===== src/rtl/button_scan.sv =====
// rtl/button_scan.sv - pushbutton/switch synchroniser, tick-based debouncer and press/release/repeat event generator
module button_scan #(
  parameter int PRESCALE_BITS  = 16,
  parameter int STABLE_SAMPLES = 4,
  parameter int REPEAT_DELAY   = 32,
  parameter int REPEAT_RATE    = 8
) (
  input  logic       i_clk,
  input  logic       i_reset,
  input  logic [3:0] i_btn_in,
  input  logic [7:0] i_sw_in,
  output logic [3:0] o_btn_level,
  output logic [3:0] o_btn_press,
  output logic [3:0] o_btn_release,
  output logic [3:0] o_btn_repeat,
  output logic [7:0] o_sw_level,
  output logic [7:0] o_sw_change,
  output logic       o_tick
);

  localparam int HOLD_MAX = (REPEAT_DELAY > REPEAT_RATE) ? REPEAT_DELAY : REPEAT_RATE;
  localparam int HOLD_W   = $clog2(HOLD_MAX + 1) + 1;
  localparam logic [3:0]        CNT_LAST    = 4'(STABLE_SAMPLES - 1);
  localparam logic [HOLD_W-1:0] HOLD_DELAY  = HOLD_W'(REPEAT_DELAY);
  localparam logic [HOLD_W-1:0] HOLD_RELOAD = HOLD_W'(REPEAT_DELAY - REPEAT_RATE);

  // Bits [3:0] are the buttons, bits [11:4] the switches.
  logic [11:0]                  r_sync1, r_sync2;
  logic [PRESCALE_BITS-1:0]     r_presc;
  logic [11:0][3:0]             r_cnt;
  logic [11:0]                  r_level, r_rise, r_fall;
  logic [3:0][HOLD_W-1:0]       r_hold;
  logic [3:0]                   r_repeat;

  logic                         w_tick;
  logic [11:0][3:0]             w_cnt_nxt;
  logic [11:0]                  w_level_nxt, w_rise, w_fall;
  logic [3:0][HOLD_W-1:0]       w_hold_nxt;
  logic [3:0]                   w_repeat;
  logic [HOLD_W-1:0]            w_inc;

  assign w_tick = &r_presc;

  always_comb begin
    w_cnt_nxt   = r_cnt;
    w_level_nxt = r_level;
    w_rise      = '0;
    w_fall      = '0;
    if (w_tick) begin
      for (int i = 0; i < 12; i++) begin
        if (r_sync2[i] == r_level[i]) begin
          w_cnt_nxt[i] = '0;
        end else if (r_cnt[i] == CNT_LAST) begin
          w_level_nxt[i] = ~r_level[i];
          w_cnt_nxt[i]   = '0;
          w_rise[i]      = ~r_level[i];
          w_fall[i]      = r_level[i];
        end else begin
          w_cnt_nxt[i] = r_cnt[i] + 4'd1;
        end
      end
    end
  end

  // Hold counter idles at zero while released; a release tick clears it and eats any due repeat.
  always_comb begin
    w_hold_nxt = r_hold;
    w_repeat   = '0;
    w_inc      = '0;
    for (int b = 0; b < 4; b++) begin
      if (!r_level[b] || w_fall[b]) begin
        w_hold_nxt[b] = '0;
      end else if (w_tick) begin
        w_inc = r_hold[b] + HOLD_W'(1);
        if (w_inc == HOLD_DELAY) begin
          w_repeat[b]   = 1'b1;
          w_hold_nxt[b] = HOLD_RELOAD;
        end else begin
          w_hold_nxt[b] = w_inc;
        end
      end
    end
  end

  always_ff @(posedge i_clk) begin
    if (i_reset) begin
      r_sync1  <= '0;
      r_sync2  <= '0;
      r_presc  <= '0;
      r_cnt    <= '0;
      r_level  <= '0;
      r_rise   <= '0;
      r_fall   <= '0;
      r_hold   <= '0;
      r_repeat <= '0;
    end else begin
      r_sync1  <= {i_sw_in, i_btn_in};
      r_sync2  <= r_sync1;
      r_presc  <= r_presc + PRESCALE_BITS'(1);
      r_cnt    <= w_cnt_nxt;
      r_level  <= w_level_nxt;
      r_rise   <= w_rise;
      r_fall   <= w_fall;
      r_hold   <= w_hold_nxt;
      r_repeat <= w_repeat;
    end
  end

  assign o_btn_level   = r_level[3:0];
  assign o_btn_press   = r_rise[3:0];
  assign o_btn_release = r_fall[3:0];
  assign o_btn_repeat  = r_repeat;
  assign o_sw_level    = r_level[11:4];
  assign o_sw_change   = r_rise[11:4] | r_fall[11:4];
  assign o_tick        = w_tick;

endmodule


===== config.mk =====
export PLATFORM = asap7
export DESIGN_NAME = button_scan
export DESIGN_NICKNAME = d
export VERILOG_FILES = /design/src/rtl/button_scan.sv
export SDC_FILE = /design/constraint.sdc
export NUM_CORES = 1
export LEC_CHECK = 0
export ABC_AREA = 1
export BUFFER_PORTS_ARGS = -buffer_cell BUFx2_ASAP7_75t_R
export CORE_MARGIN = 1
export CORE_UTILIZATION = 60
export CORNER = TC
export CTS_CLUSTER_SIZE = 28
export DETAILED_ROUTE_END_ITERATION = 7
export MAX_ROUTING_LAYER = M5
export PLACE_DENSITY_LB_ADDON = 0.25
export SETUP_SLACK_MARGIN = 40.0
export SYNTH_ARGS = -nofsm -noshare
export SYNTH_HDL_FRONTEND = slang
export SYNTH_SLANG_ARGS = --single-unit

===== constraint.sdc =====
# times in ps, capacitances in fF
create_clock -name i_clk -period 300 [get_ports i_clk]
set_input_delay 60 -clock i_clk [delete_from_list [all_inputs] [get_ports i_clk]]
set_output_delay 60 -clock i_clk [all_outputs]
set_load 1 [all_outputs]

After elaboration in Yosys (flattened, before gate mapping)
Cells that the tools add are included.
Word-level totals
  flip-flop bits (word level): 156
  input port bits: 14
  output and inout bits: 33
  word-level logic and storage cells: 221
Operators by class
  add/sub/neg operators: 17
  eq/ne operators: 28
  mux-type cells: 41
  bitwise logic cells: 38
  reduce and logical (&&, ||, !) cells: 41
Operators with widths (count)
  AND reduction 18 bit: 12
  2-to-1 mux 4 bit: 25
  adder 4 x 1 -> 4 bit (second input constant): 12
  == test 4 x 2 -> 1 bit (second input constant): 12
  OR reduction 4 bit: 12
  inverter 1 bit: 37
  adder 7 x 1 -> 7 bit (second input constant): 4
  == test 7 x 6 -> 1 bit (second input constant): 4
  2-to-1 mux 7 bit: 4
  adder 16 x 1 -> 16 bit (second input constant): 1
  AND reduction 16 bit: 1
  == test 1 bit: 12
  2-to-1 mux 1 bit: 12
  OR reduction 3 bit: 4
  bitwise OR 8 bit: 1
  OR reduction 2 bit: 4
  logical NOT 1 bit: 4
  logical OR 1 bit: 4

Depth between registers and ports, before layout
Gate-level depths: netlist (run 1).
  word-level depth: 6
  depth in mapped cells: 9
  depth with buffers taken out: 8

Least setup slack after synthesis (run 1)
Ideal clock, no wire load.
  kind: reg2out
  start point: reg r_presc[0]
  end point: out o_tick
  arrival time: 229.5 ps
  data required time: 240.0 ps
  slack: 10.5 ps
  cell stages (with the launch flop): 7
  path buffers: 1
  path through: DFFHQNx1 NOR2x1 NAND2x2 NOR2x2 NAND2x2 INVx2 BUFx3
On the way
  longest elaborated chain between the ends: 1
RTL lines
  start: declaration: line 29  | logic [PRESCALE_BITS-1:0] r_presc;
  start signal: assignment: line 99  | r_presc <= r_presc + PRESCALE_BITS'(1);
  AND reduction 16 bit: line 42  | assign w_tick = &r_presc;
  end: declaration: line 18  | output logic o_tick
Every way passes these cells.

Worst setup path in the final report (run 1)
  start point: reg r_presc[11]
  end point: out o_tick
Same word-level chain as after synthesis.

==> metrics.txt, run 1 <==
core area=184.4 µm²; vias in the first global route=7105; wl on M2=739 µm; Area after DPL=119.6 µm²; Max VDD drop=5.224 mV; Max Clock Freq=3.164 GHz; Initial Utilization=0.6104; Synth Cell Area=112.6 µm²; Die Span Y=15.70 µm; complex-gate fraction of the synthesized area=0.1549; diode count=0; Initial DRT Pass Iterations=4; Clock Tree Buf Depth=2; area occupied by multi-input gates=63.34 µm²; CTS tree=done; clk root buf=BUFx4; final hold vios=0; Layout area overhead=23.26%; DIE WIDTH=15.70 µm; placed insts=967; Post-Syn Instances=840; clock-pin slew on the worst setup and hold paths=16 ps; wire length on M3=1138 µm; clock latency on the worst-skew pair=84 ps; largest net degree at the start of global routing=33; first-pass GRT wire length=3194 µm; Clock Skews=5.192 ps; crit-path max FO=2; setup slack, reg-to-reg=-0.5 ps; Total GRT Usage=0.1286; routability congestion estimate=0.6152; Filler cells=783; largest family of logic cells by synthesized area=simple AND/OR/NAND/NOR gates; max_slew headroom=0.7454; clock period minus worst slack=316.1 ps; DR iter-0 viols=169; Slew Viols, Final=0; Hold WC Path Type=in -> reg; synth unique cells=27; WP data arrival=256 ps; syn_nets=854; WL M4=173 µm; Lkg Pwr=144.4 nW; Seq/Total Area, Yosys=0.4040; Detailed Place HPWL=1269 µm; Synth area leader=DFFHQNx1; RSZ-0062 raised after global routing=true; Hold Slack=11.99 ps; Vias/cell=6.883; setup ws final=-16.10 ps; storage element area=45.49 µm²; status=finished with violations; final cell count without fillers=1085; Syn Area/Cell=0.1340 µm²; DRT antenna net count=0; top-area cell type share of the netlist area=0.4040; Finished Core Util=0.7524; vias=7468; share of layout cells above drive strength 1=0.3411; Post-Route WL=2094 µm; H-tree depth=4; Crit path required time=240 ps; CP endpoint kind=output pin; drt wl/cell=1.930 µm; synth warn=1; Worst path slowest cell=DFFHQNx1; Design Power=1.211 mW; Ports=47; violations in the final reports=negative setup slack; PortBufs=46; Largest stage delay, worst path=59 ps; post-route cell area=138.8 µm²; grt total ovfl=0; PwrDens=8724 nW/µm²; Post-route DRC=0; max-cap viol count=0; worst slew pin tran=81.46 ps; die area=246.4 µm²; Crit Path Class=reg -> out; crit path launch type=flip-flop; post-synthesis adder-cell area fraction=0; period utilization=1.054; Setup WS pre-CTS=-5.695 ps; final layout net count=986; setup TNS=-16.63 ps; FP Rows=50; CTS sink count=156; xor/xnor share of the synthesized area=0.07265; Setup violations, final=2; Seq cells post-synth=156; post-synthesis simple-gate area fraction=0.3020; ranking of synthesized cells by area=DFFHQNx1 (40%), NOR2x1 (7.2%), NAND2x1 (6.5%), AOI21x1 (6.4%), OAI21x1 (5.2%); Num CTS Buffers=17; critical path, cell by cell=NOR2x1 -> NAND2x1 -> NOR2x2 -> NAND2x2 -> INVx5 -> BUFx6f
==> synthesized netlist by cell type (all sizes together) <==
master,n
NOR3,16
OAI21,50
INV,95
OA21,14
BUF,41
OAI22,4
AO22,6
OR4,2
DFFHQN,156
OR3,37
NOR2,95
OR2,3
XNOR2,26
NAND2,86
AND4,1
AND3,43
NAND3,35
AND2,25
AOI21,62
AO21,18
XOR2,25
==> placed cells by master, fill, tap and decap left out <==
master	Yosys	routed
BUFx3	3	53
INVx3	0	6
BUFx12f	0	14
NOR3x1	16	16
BUFx8	0	2
BUFx4	0	1
AOI21x1	62	62
INVx1	93	87
INVx5	0	1
DFFHQNx1	156	156
NAND3x1	35	20
AO22x1	6	6
NAND2x2	2	26
AND4x1	1	1
BUFx16f	0	3
XNOR2x2	26	26
XOR2x2	25	25
NAND2x1	84	60
AND2x2	25	25
INVx2	2	4
BUFx6f	3	21
NOR2x1	93	87
OR2x2	3	3
OAI22x1	4	4
OA21x2	14	14
BUFx24	0	1
OR3x1	37	37
AND3x1	43	43
OR4x1	2	2
AO21x1	18	18
BUFx2	34	61
NAND3x2	0	15
NOR2x2	2	8
INVx4	0	1
BUFx10	0	19
OAI21x1	50	50
BUFx4f	1	7
==> flip-flops by register name (all words and copies together) (netlist names) <==
signal / count
r_presc: 16
r_rise: 12
r_sync1: 12
r_sync2: 12
r_cnt: 48
r_level: 12
r_fall: 12
r_hold: 28
o_btn_repeat: 4
==> critical path: cells and delay by family, from the launching register on <==
kind,cells,cell delay (ps)
buf+inv,2,26
simple gates,4,84
flops,1,59
==> metal layers <==
| layer | share of wire | track usage | vias to the layer above |
|---|---|---|---|
| M4 | 0.083 | 0.02710 | 53 |
| M7 | 0 | - | - |
| M1 | - | - | 2947 |
| M3 | 0.54 | 0.2165 | 366 |
| M6 | 0 | - | 0 |
| M2 | 0.35 | 0.2093 | 4102 |
| M5 | 0.021 | 0.02400 | 0 |
==> repair_timing <==
action | in CTS | in global routing
pin swaps | 21 | 34
setup buffers | 34 | 30
endpoints found under the hold margin | 12 | 0
gates cloned | 3 | 7
hold buffers | 12 | 0
endpoints found under the setup margin | 117 | 126
resized for setup | 42 | 61
==> path summary, 6_finish.rpt <==
path               start          to  cells past startpoint
max          r_presc[11]      o_tick                      6
min reg2reg   r_sync1[2]  r_sync2[2]                      1
min              i_reset    r_cnt[7]                      2
max reg2reg  r_presc[11]   r_cnt[14]                     10
==> where the power goes <==
part	internal, mW	switching (mW)	total [mW]
sequential	0.622	0.00289	0.625
combinational	0.0172	0.0234	0.0407
clock	0.317	0.228	0.545
total	0.956	0.254	1.21
==> logic make-up after synthesis <==
| family | count (synthesis) |
|---|---|
| buf+inv | 136 |
| compound gates | 154 |
| xor+xnor | 51 |
| simple gates | 343 |
| flops | 156 |
==> final cells by class <==
type / count / share of cell area
Tap cell: 100 / 0.02101
Timing Repair Buffer: 154 / 0.1269
Inverter: 95 / 0.03152
Sequential cell: 156 / 0.3278
Clock inverter: 4 / 0.002101
Clock buffer: 28 / 0.03425
Multi-Input combinational cell: 548 / 0.4564
Power figures use the tool's default switching activity.
==> inputs of run 2 (changes only) <==
CTS_BUF_LIST = BUFx8_ASAP7_75t_R   (was default)
==> run 2 against run 1 <==
Compared with the run above: the flow now finishes without violations; sequential power hardly changed; non-clock buffer count is 13 lower; routed wire length is 2.8% higher; sequential cell count stayed put; first-iteration DRC count is 30% lower; clock power is 13% lower; sequential share of layout area is 0.052 points higher; global-route usage is 0.44 points lower; register-to-register slack better by 4 ps; critical path type unchanged; critical endpoint unchanged.
==> metrics.txt, run 2 (synthesis gave the netlist of run 1 again) <==
CP endpoint kind=output pin; clock power share=0.417 (-0.033); Ports=47 (unchanged); Reg power frac=0.548 (+0.032); DR iter-0 viols=118 (-30%); PortBufs=46 (unchanged); Clock Tree Buf Depth=2 (unchanged); Max Clock Freq=3.366 GHz (+6.4%); CTS sink count=156 (unchanged); Crit path required time=240 ps (about the same); setup TNS=0 ps (+16.63 ps); Num CTS Buffers=17 (unchanged); Post-route DRC=0 (unchanged); Net Sw Frac=0.2146 (+0.004640); Clock Skews=4.876 ps (-0.3159 ps); Post-Route WL=2152 µm (+2.8%); share of layout cells above drive strength 1=0.3302 (-0.01087); grt total ovfl=0 (unchanged); commonest non-fill, non-tap cells in the layout=DFFHQNx1 (156), INVx1 (94), NOR2x1 (86); Crit Path Class=reg -> out; largest registers=r_cnt: 48 flops, r_hold: 28 flops, r_presc: 16 flops; final hold vios=0 (unchanged); combinational power share=0.035 (about the same); Setup violations, final=0 (-2); M4 usage=0.02710 (unchanged); crit-path max FO=2 (unchanged); Max VDD drop=3.529 mV (-32%); routability congestion estimate=0.6152 (unchanged); CTS Hold Bufs=0 (-12); diode count=0 (unchanged); Vias/cell=6.913 (+0.44%); max-cap viol count=0 (unchanged); final layout net count=973 (-1.3%); final cell count without fillers=1072 (-1.2%); largest net degree at the start of global routing=33 (unchanged); max reg flops=48 (unchanged); worst slew pin tran=81.14 ps (-0.3193 ps); clock-pin slew on the worst setup and hold paths=17 ps (+2 ps); Finished Core Util=0.7512 (-0.001186); gr busiest metal=M3; Total GRT Usage=0.1242 (-0.004404); placed insts=967 (unchanged); area occupied by multi-input gates=63.50 µm² (+0.25%); vias in the first global route=6938 (-2.4%); Slew Viols, Final=0 (unchanged); Hold WC Path Type=in -> reg; setup slack, reg-to-reg=3 ps (+4 ps); H-tree depth=4 (unchanged); Detailed Place HPWL=1269 µm (unchanged); die area=246.4 µm² (unchanged); crit path launch type=flip-flop; vias=7411 (-0.76%); PwrDens=8212 nW/µm² (-5.9%); M2 Use GR=0.2035 (-0.005736); clock latency on the worst-skew pair=64 ps (-21 ps); Filler cells=761 (-2.8%); Lkg Pwr=145.8 nW (+0.96%); clk root buf=BUFx8; WP data arrival=237 ps (-19 ps); largest reg by FF count=r_cnt; CTS tree=done; Initial DRT Pass Iterations=6 (+2); Initial Utilization=0.6104 (unchanged); period utilization=0.9903 (-0.06337); Layout area overhead=23.06%; max_slew headroom=0.7464 (+0.0009970); switching power total=244.1 µW (-3.9%); cell-internal power=893.5 µW (-6.6%); status=finished clean; Design Power=1.138 mW (-6.0%); storage element area=45.49 µm² (unchanged); RSZ-0062 raised after global routing=true; DIE WIDTH=15.70 µm (unchanged); first-pass GRT wire length=3102 µm (-2.9%); Die Span Y=15.70 µm (unchanged); M3 Use GR=0.2070 (-0.009470); core area=184.4 µm² (unchanged); DRT antenna net count=0 (unchanged); FP Rows=50 (unchanged); drt wl/cell=2.007 µm (+4.0%); commonest non-fill, non-tap cell in the layout=DFFHQNx1; clock period minus worst slack=297.1 ps (-19.01 ps)
## run 2: changes by cell type in the layout (fill, tap and decap cells not counted), moves of 7 or more
cell / previous run / this run
BUFx2: 61 / 45
BUFx10: 19 / 2
INVx1: 87 / 94
BUFx3: 53 / 43
BUFx12f: 14 / 21
BUFx8: 2 / 23
## run 2: layout make-up
cell class / instances / area share
clock buffers: 22 / 0.02778
clock inverters: 10 / 0.004314
inverters: 95 / 0.03157
multi-input cells: 548 / 0.4583
flip-flops and latches: 156 / 0.3283
well taps: 100 / 0.02105
repair buffers: 141 / 0.1287
## run 2: worst paths after layout
path / depth (start not counted) / to / start
setup reg to reg: 10 / o_btn_repeat[1] / r_presc[3]
hold reg to reg: 1 / r_sync2[7] / r_sync1[7]
setup / recovery: 6 / o_tick / r_presc[3]
hold / removal: 2 / r_sync1[9] / i_sw_in[5]
## run 2: critical path, stage by stage (launching register included)
cell	delay (ps)
DFFHQNx1	59
NOR2x1	25
NAND2x2	21
NOR2x2	19
NAND2x2	20
INVx5	10
BUFx6f	17
## run 2: stage by stage
stage | area, µm² | hold slack (ps) | worst slack (ps)
2_1_floorplan | 114.2 | 48.86 | 23.60
3_3_place_gp | 119.6 | 49.05 | -1.021
3_5_place_dp | 119.6 | 49.45 | -5.695
4_1_cts | 128.9 | 14.03 | 5.197
5_1_grt | 138.6 | 11.69 | -7.900
6_report | 138.6 | 16.05 | 2.912
## run 2: power by group through the flow
stage,logic [mW],registers (mW),clock network (mW)
after floorplan,0.0272,0.644,0
after global placement,0.0346,0.645,0
after detailed placement,0.0350,0.645,0
after CTS,0.0382,0.624,0.476
after global routing,0.0412,0.623,0.496
final,0.0397,0.624,0.474
## run 2: timing repair
action	4_1_cts	5_1_grt
pin swaps	17	28
cloned	3	11
setup endpoints to repair	110	120
resized for setup	37	88
setup buffers	26	33
## run 2: per-layer routing
metal	wire length [µm]	vias to the layer above
M1	-	2922
M2	758	4048
M3	1167	370
M4	170	71
M5	56	0
M6	0	0
M7	0	-
==> inputs of run 3 (changes only) <==
CORE_MARGIN = 1.2   (was 1)
==> run 3 against run 2 <==
Compared with the run above: first-iteration DRC count up 14%; routed wire length down 11%; total power up 1.6%; non-clock buffer count down 22; clock-buffer cell count down 1; clock power up 4.2%; setup slack better by 3.7 ps; cell area down 3.8%; sequential power about the same; sequential cell count unchanged; clock skew down 0.67 ps; sequential share of layout area up 1.3 points; critical path type unchanged; highest routed layer unchanged.
==> metrics.txt, run 3 (synthesis gave the netlist of run 1 again) <==
commonest non-fill, non-tap cells in the layout=DFFHQNx1 (156), INVx1 (91), NOR2x1 (90); DR iter-0 viols=135 (+14%); critical path endpoint=o_tick; Initial DRT Pass Iterations=3 (-3); Ports=47 (unchanged); clk root buf=BUFx8; worst slew pin tran=86.92 ps (+5.775 ps); H-tree depth=4 (unchanged); crit path launch type=flip-flop; grt total ovfl=0 (unchanged); max-cap viol count=0 (unchanged); first-pass GRT wire length=3050 µm (-1.7%); Crit path required time=240 ps (about the same); Crit Path Class=reg -> out; Num CTS Buffers=17 (unchanged); status=finished clean; min-delay src=i_sw_in[4]; clock-pin slew on the worst setup and hold paths=18 ps (about the same); clock latency on the worst-skew pair=63 ps (about the same); CP endpoint kind=output pin; max_slew headroom=0.7284 (-0.01804); DRT antenna net count=0 (unchanged); routability congestion estimate=0.5926 (-3.7%); Hold WC Path Type=in -> reg; setup slack, reg-to-reg=7 ps (+4 ps); PortBufs=46 (unchanged); FP Rows=50 (unchanged); drt wl/cell=1.822 µm (-9.2%); CTS sink count=156 (unchanged); R2R cell count=10 (unchanged); Die Span Y=16.10 µm (+2.5%); diode count=0 (unchanged); WP data arrival=233 ps (-4 ps); crit-path max FO=2 (unchanged); Design Power=1.156 mW (+1.6%); DIE WIDTH=16.10 µm (+2.5%); Detailed Place HPWL=1286 µm (+1.3%); reg2reg end=r_hold[25]; Clock Skews=4.209 ps (-0.6666 ps); max reg flops=48 (unchanged); final hold vios=0 (unchanged); CTS tree=done; Lkg Pwr=131.0 nW (-10%); share of layout cells above drive strength 1=0.3042 (-0.02604); core area=183.7 µm² (-0.40%); vias=7078 (-4.5%); Finished Core Util=0.7253 (-0.02591); RSZ-0062 raised after global routing=true; PwrDens=8672 nW/µm² (+5.6%); largest net degree at the start of global routing=25 (-24%); period utilization=0.9779 (-0.01239); Slew Viols, Final=0 (unchanged); largest reg by FF count=r_cnt; commonest non-fill, non-tap cell in the layout=DFFHQNx1; reg-to-reg startpoint=r_presc[13]; Post-route DRC=0 (unchanged); Clock Tree Buf Depth=2 (unchanged); Initial Utilization=0.6129 (+0.002422); Max Clock Freq=3.409 GHz (+1.3%); Setup violations, final=0 (unchanged); Max VDD drop=3.516 mV (-0.36%); Total GRT Usage=0.1141 (-0.01006); Vias/cell=6.741 (-2.5%); Post-Route WL=1913 µm (-11%); final layout net count=951 (-2.3%); die area=259.1 µm² (+5.2%); largest registers=r_cnt: 48 flops, r_hold: 28 flops, r_presc: 16 flops; CTS Hold Bufs=0 (unchanged); clock period minus worst slack=293.4 ps (-3.718 ps); setup TNS=0 ps (unchanged); Layout area overhead=18.35%; vias in the first global route=6828 (-1.6%); crit path from=r_presc[13]
==> run 3: metal layers <==
metal	wire (µm)	vias up	GRT usage
M7	0	-	-
M6	0	0	-
M5	49	0	0.02482
M4	127	51	0.02131
M3	1028	280	0.1913
M2	708	3867	0.1859
M1	-	2880	-
==> run 3: how the worst min path moves through the flow <==
| stage | to | slack (ps) | cells after the start |
|---|---|---|---|
| 5_1_grt | r_sync1[8] | 12 | 2 |
| 2_1_floorplan | r_sync2[0] | 49 | 1 |
| 6_report | r_sync1[8] | 16 | 2 |
| 3_5_place_dp | r_sync2[5] | 50 | 1 |
| 4_1_cts | r_sync1[9] | 13 | 2 |
| 3_3_place_gp | r_sync2[1] | 49 | 1 |
==> run 3: timing repair <==
action	4_1_cts	5_1_grt
setup endpoints to repair	62	117
pin swaps	14	22
resized for setup	23	43
cloned	1	6
setup buffers	20	16
==> run 3: where the power goes <==
group          switching (mW)  total (mW)  internal (mW)  leakage, nW
Clock                   0.238       0.494          0.255         6.23
Combinational          0.0227      0.0391         0.0163         90.5
Sequential            0.00286       0.623          0.620         34.3
==> run 3: cell type report <==
cell class              instances  area, µm²
multi-input cells             548      62.58
inverters                      95      4.272
clock buffers                  21      3.674
repair buffers                119      13.09
clock inverters                11      1.225
well taps                     100      2.916
flip-flops and latches        156      45.49
fillers                       811      50.46
==> run 3: critical path, stage by stage, from the launching register on <==
cell	delay [ps]
DFFHQNx1	60
NOR2x1	24
NAND3x1	23
NOR2x2	18
NAND2x2	18
INVx4	10
BUFx6f	17
==> run 3: per-stage QoR <==
stage / cell area [µm²] / hold slack (ps) / worst slack, ps / instances
6_report: 133.2 / 15.77 / 6.631 / 1050
5_1_grt: 133.2 / 11.67 / -6.353 / 1050
4_1_cts: 128.5 / 13.34 / 4.140 / 1028
3_5_place_dp: 120.1 / 49.59 / -10.49 / 975
3_3_place_gp: 120.1 / 48.88 / -1.750 / 975
2_1_floorplan: 114.2 / 48.86 / 23.60 / 840
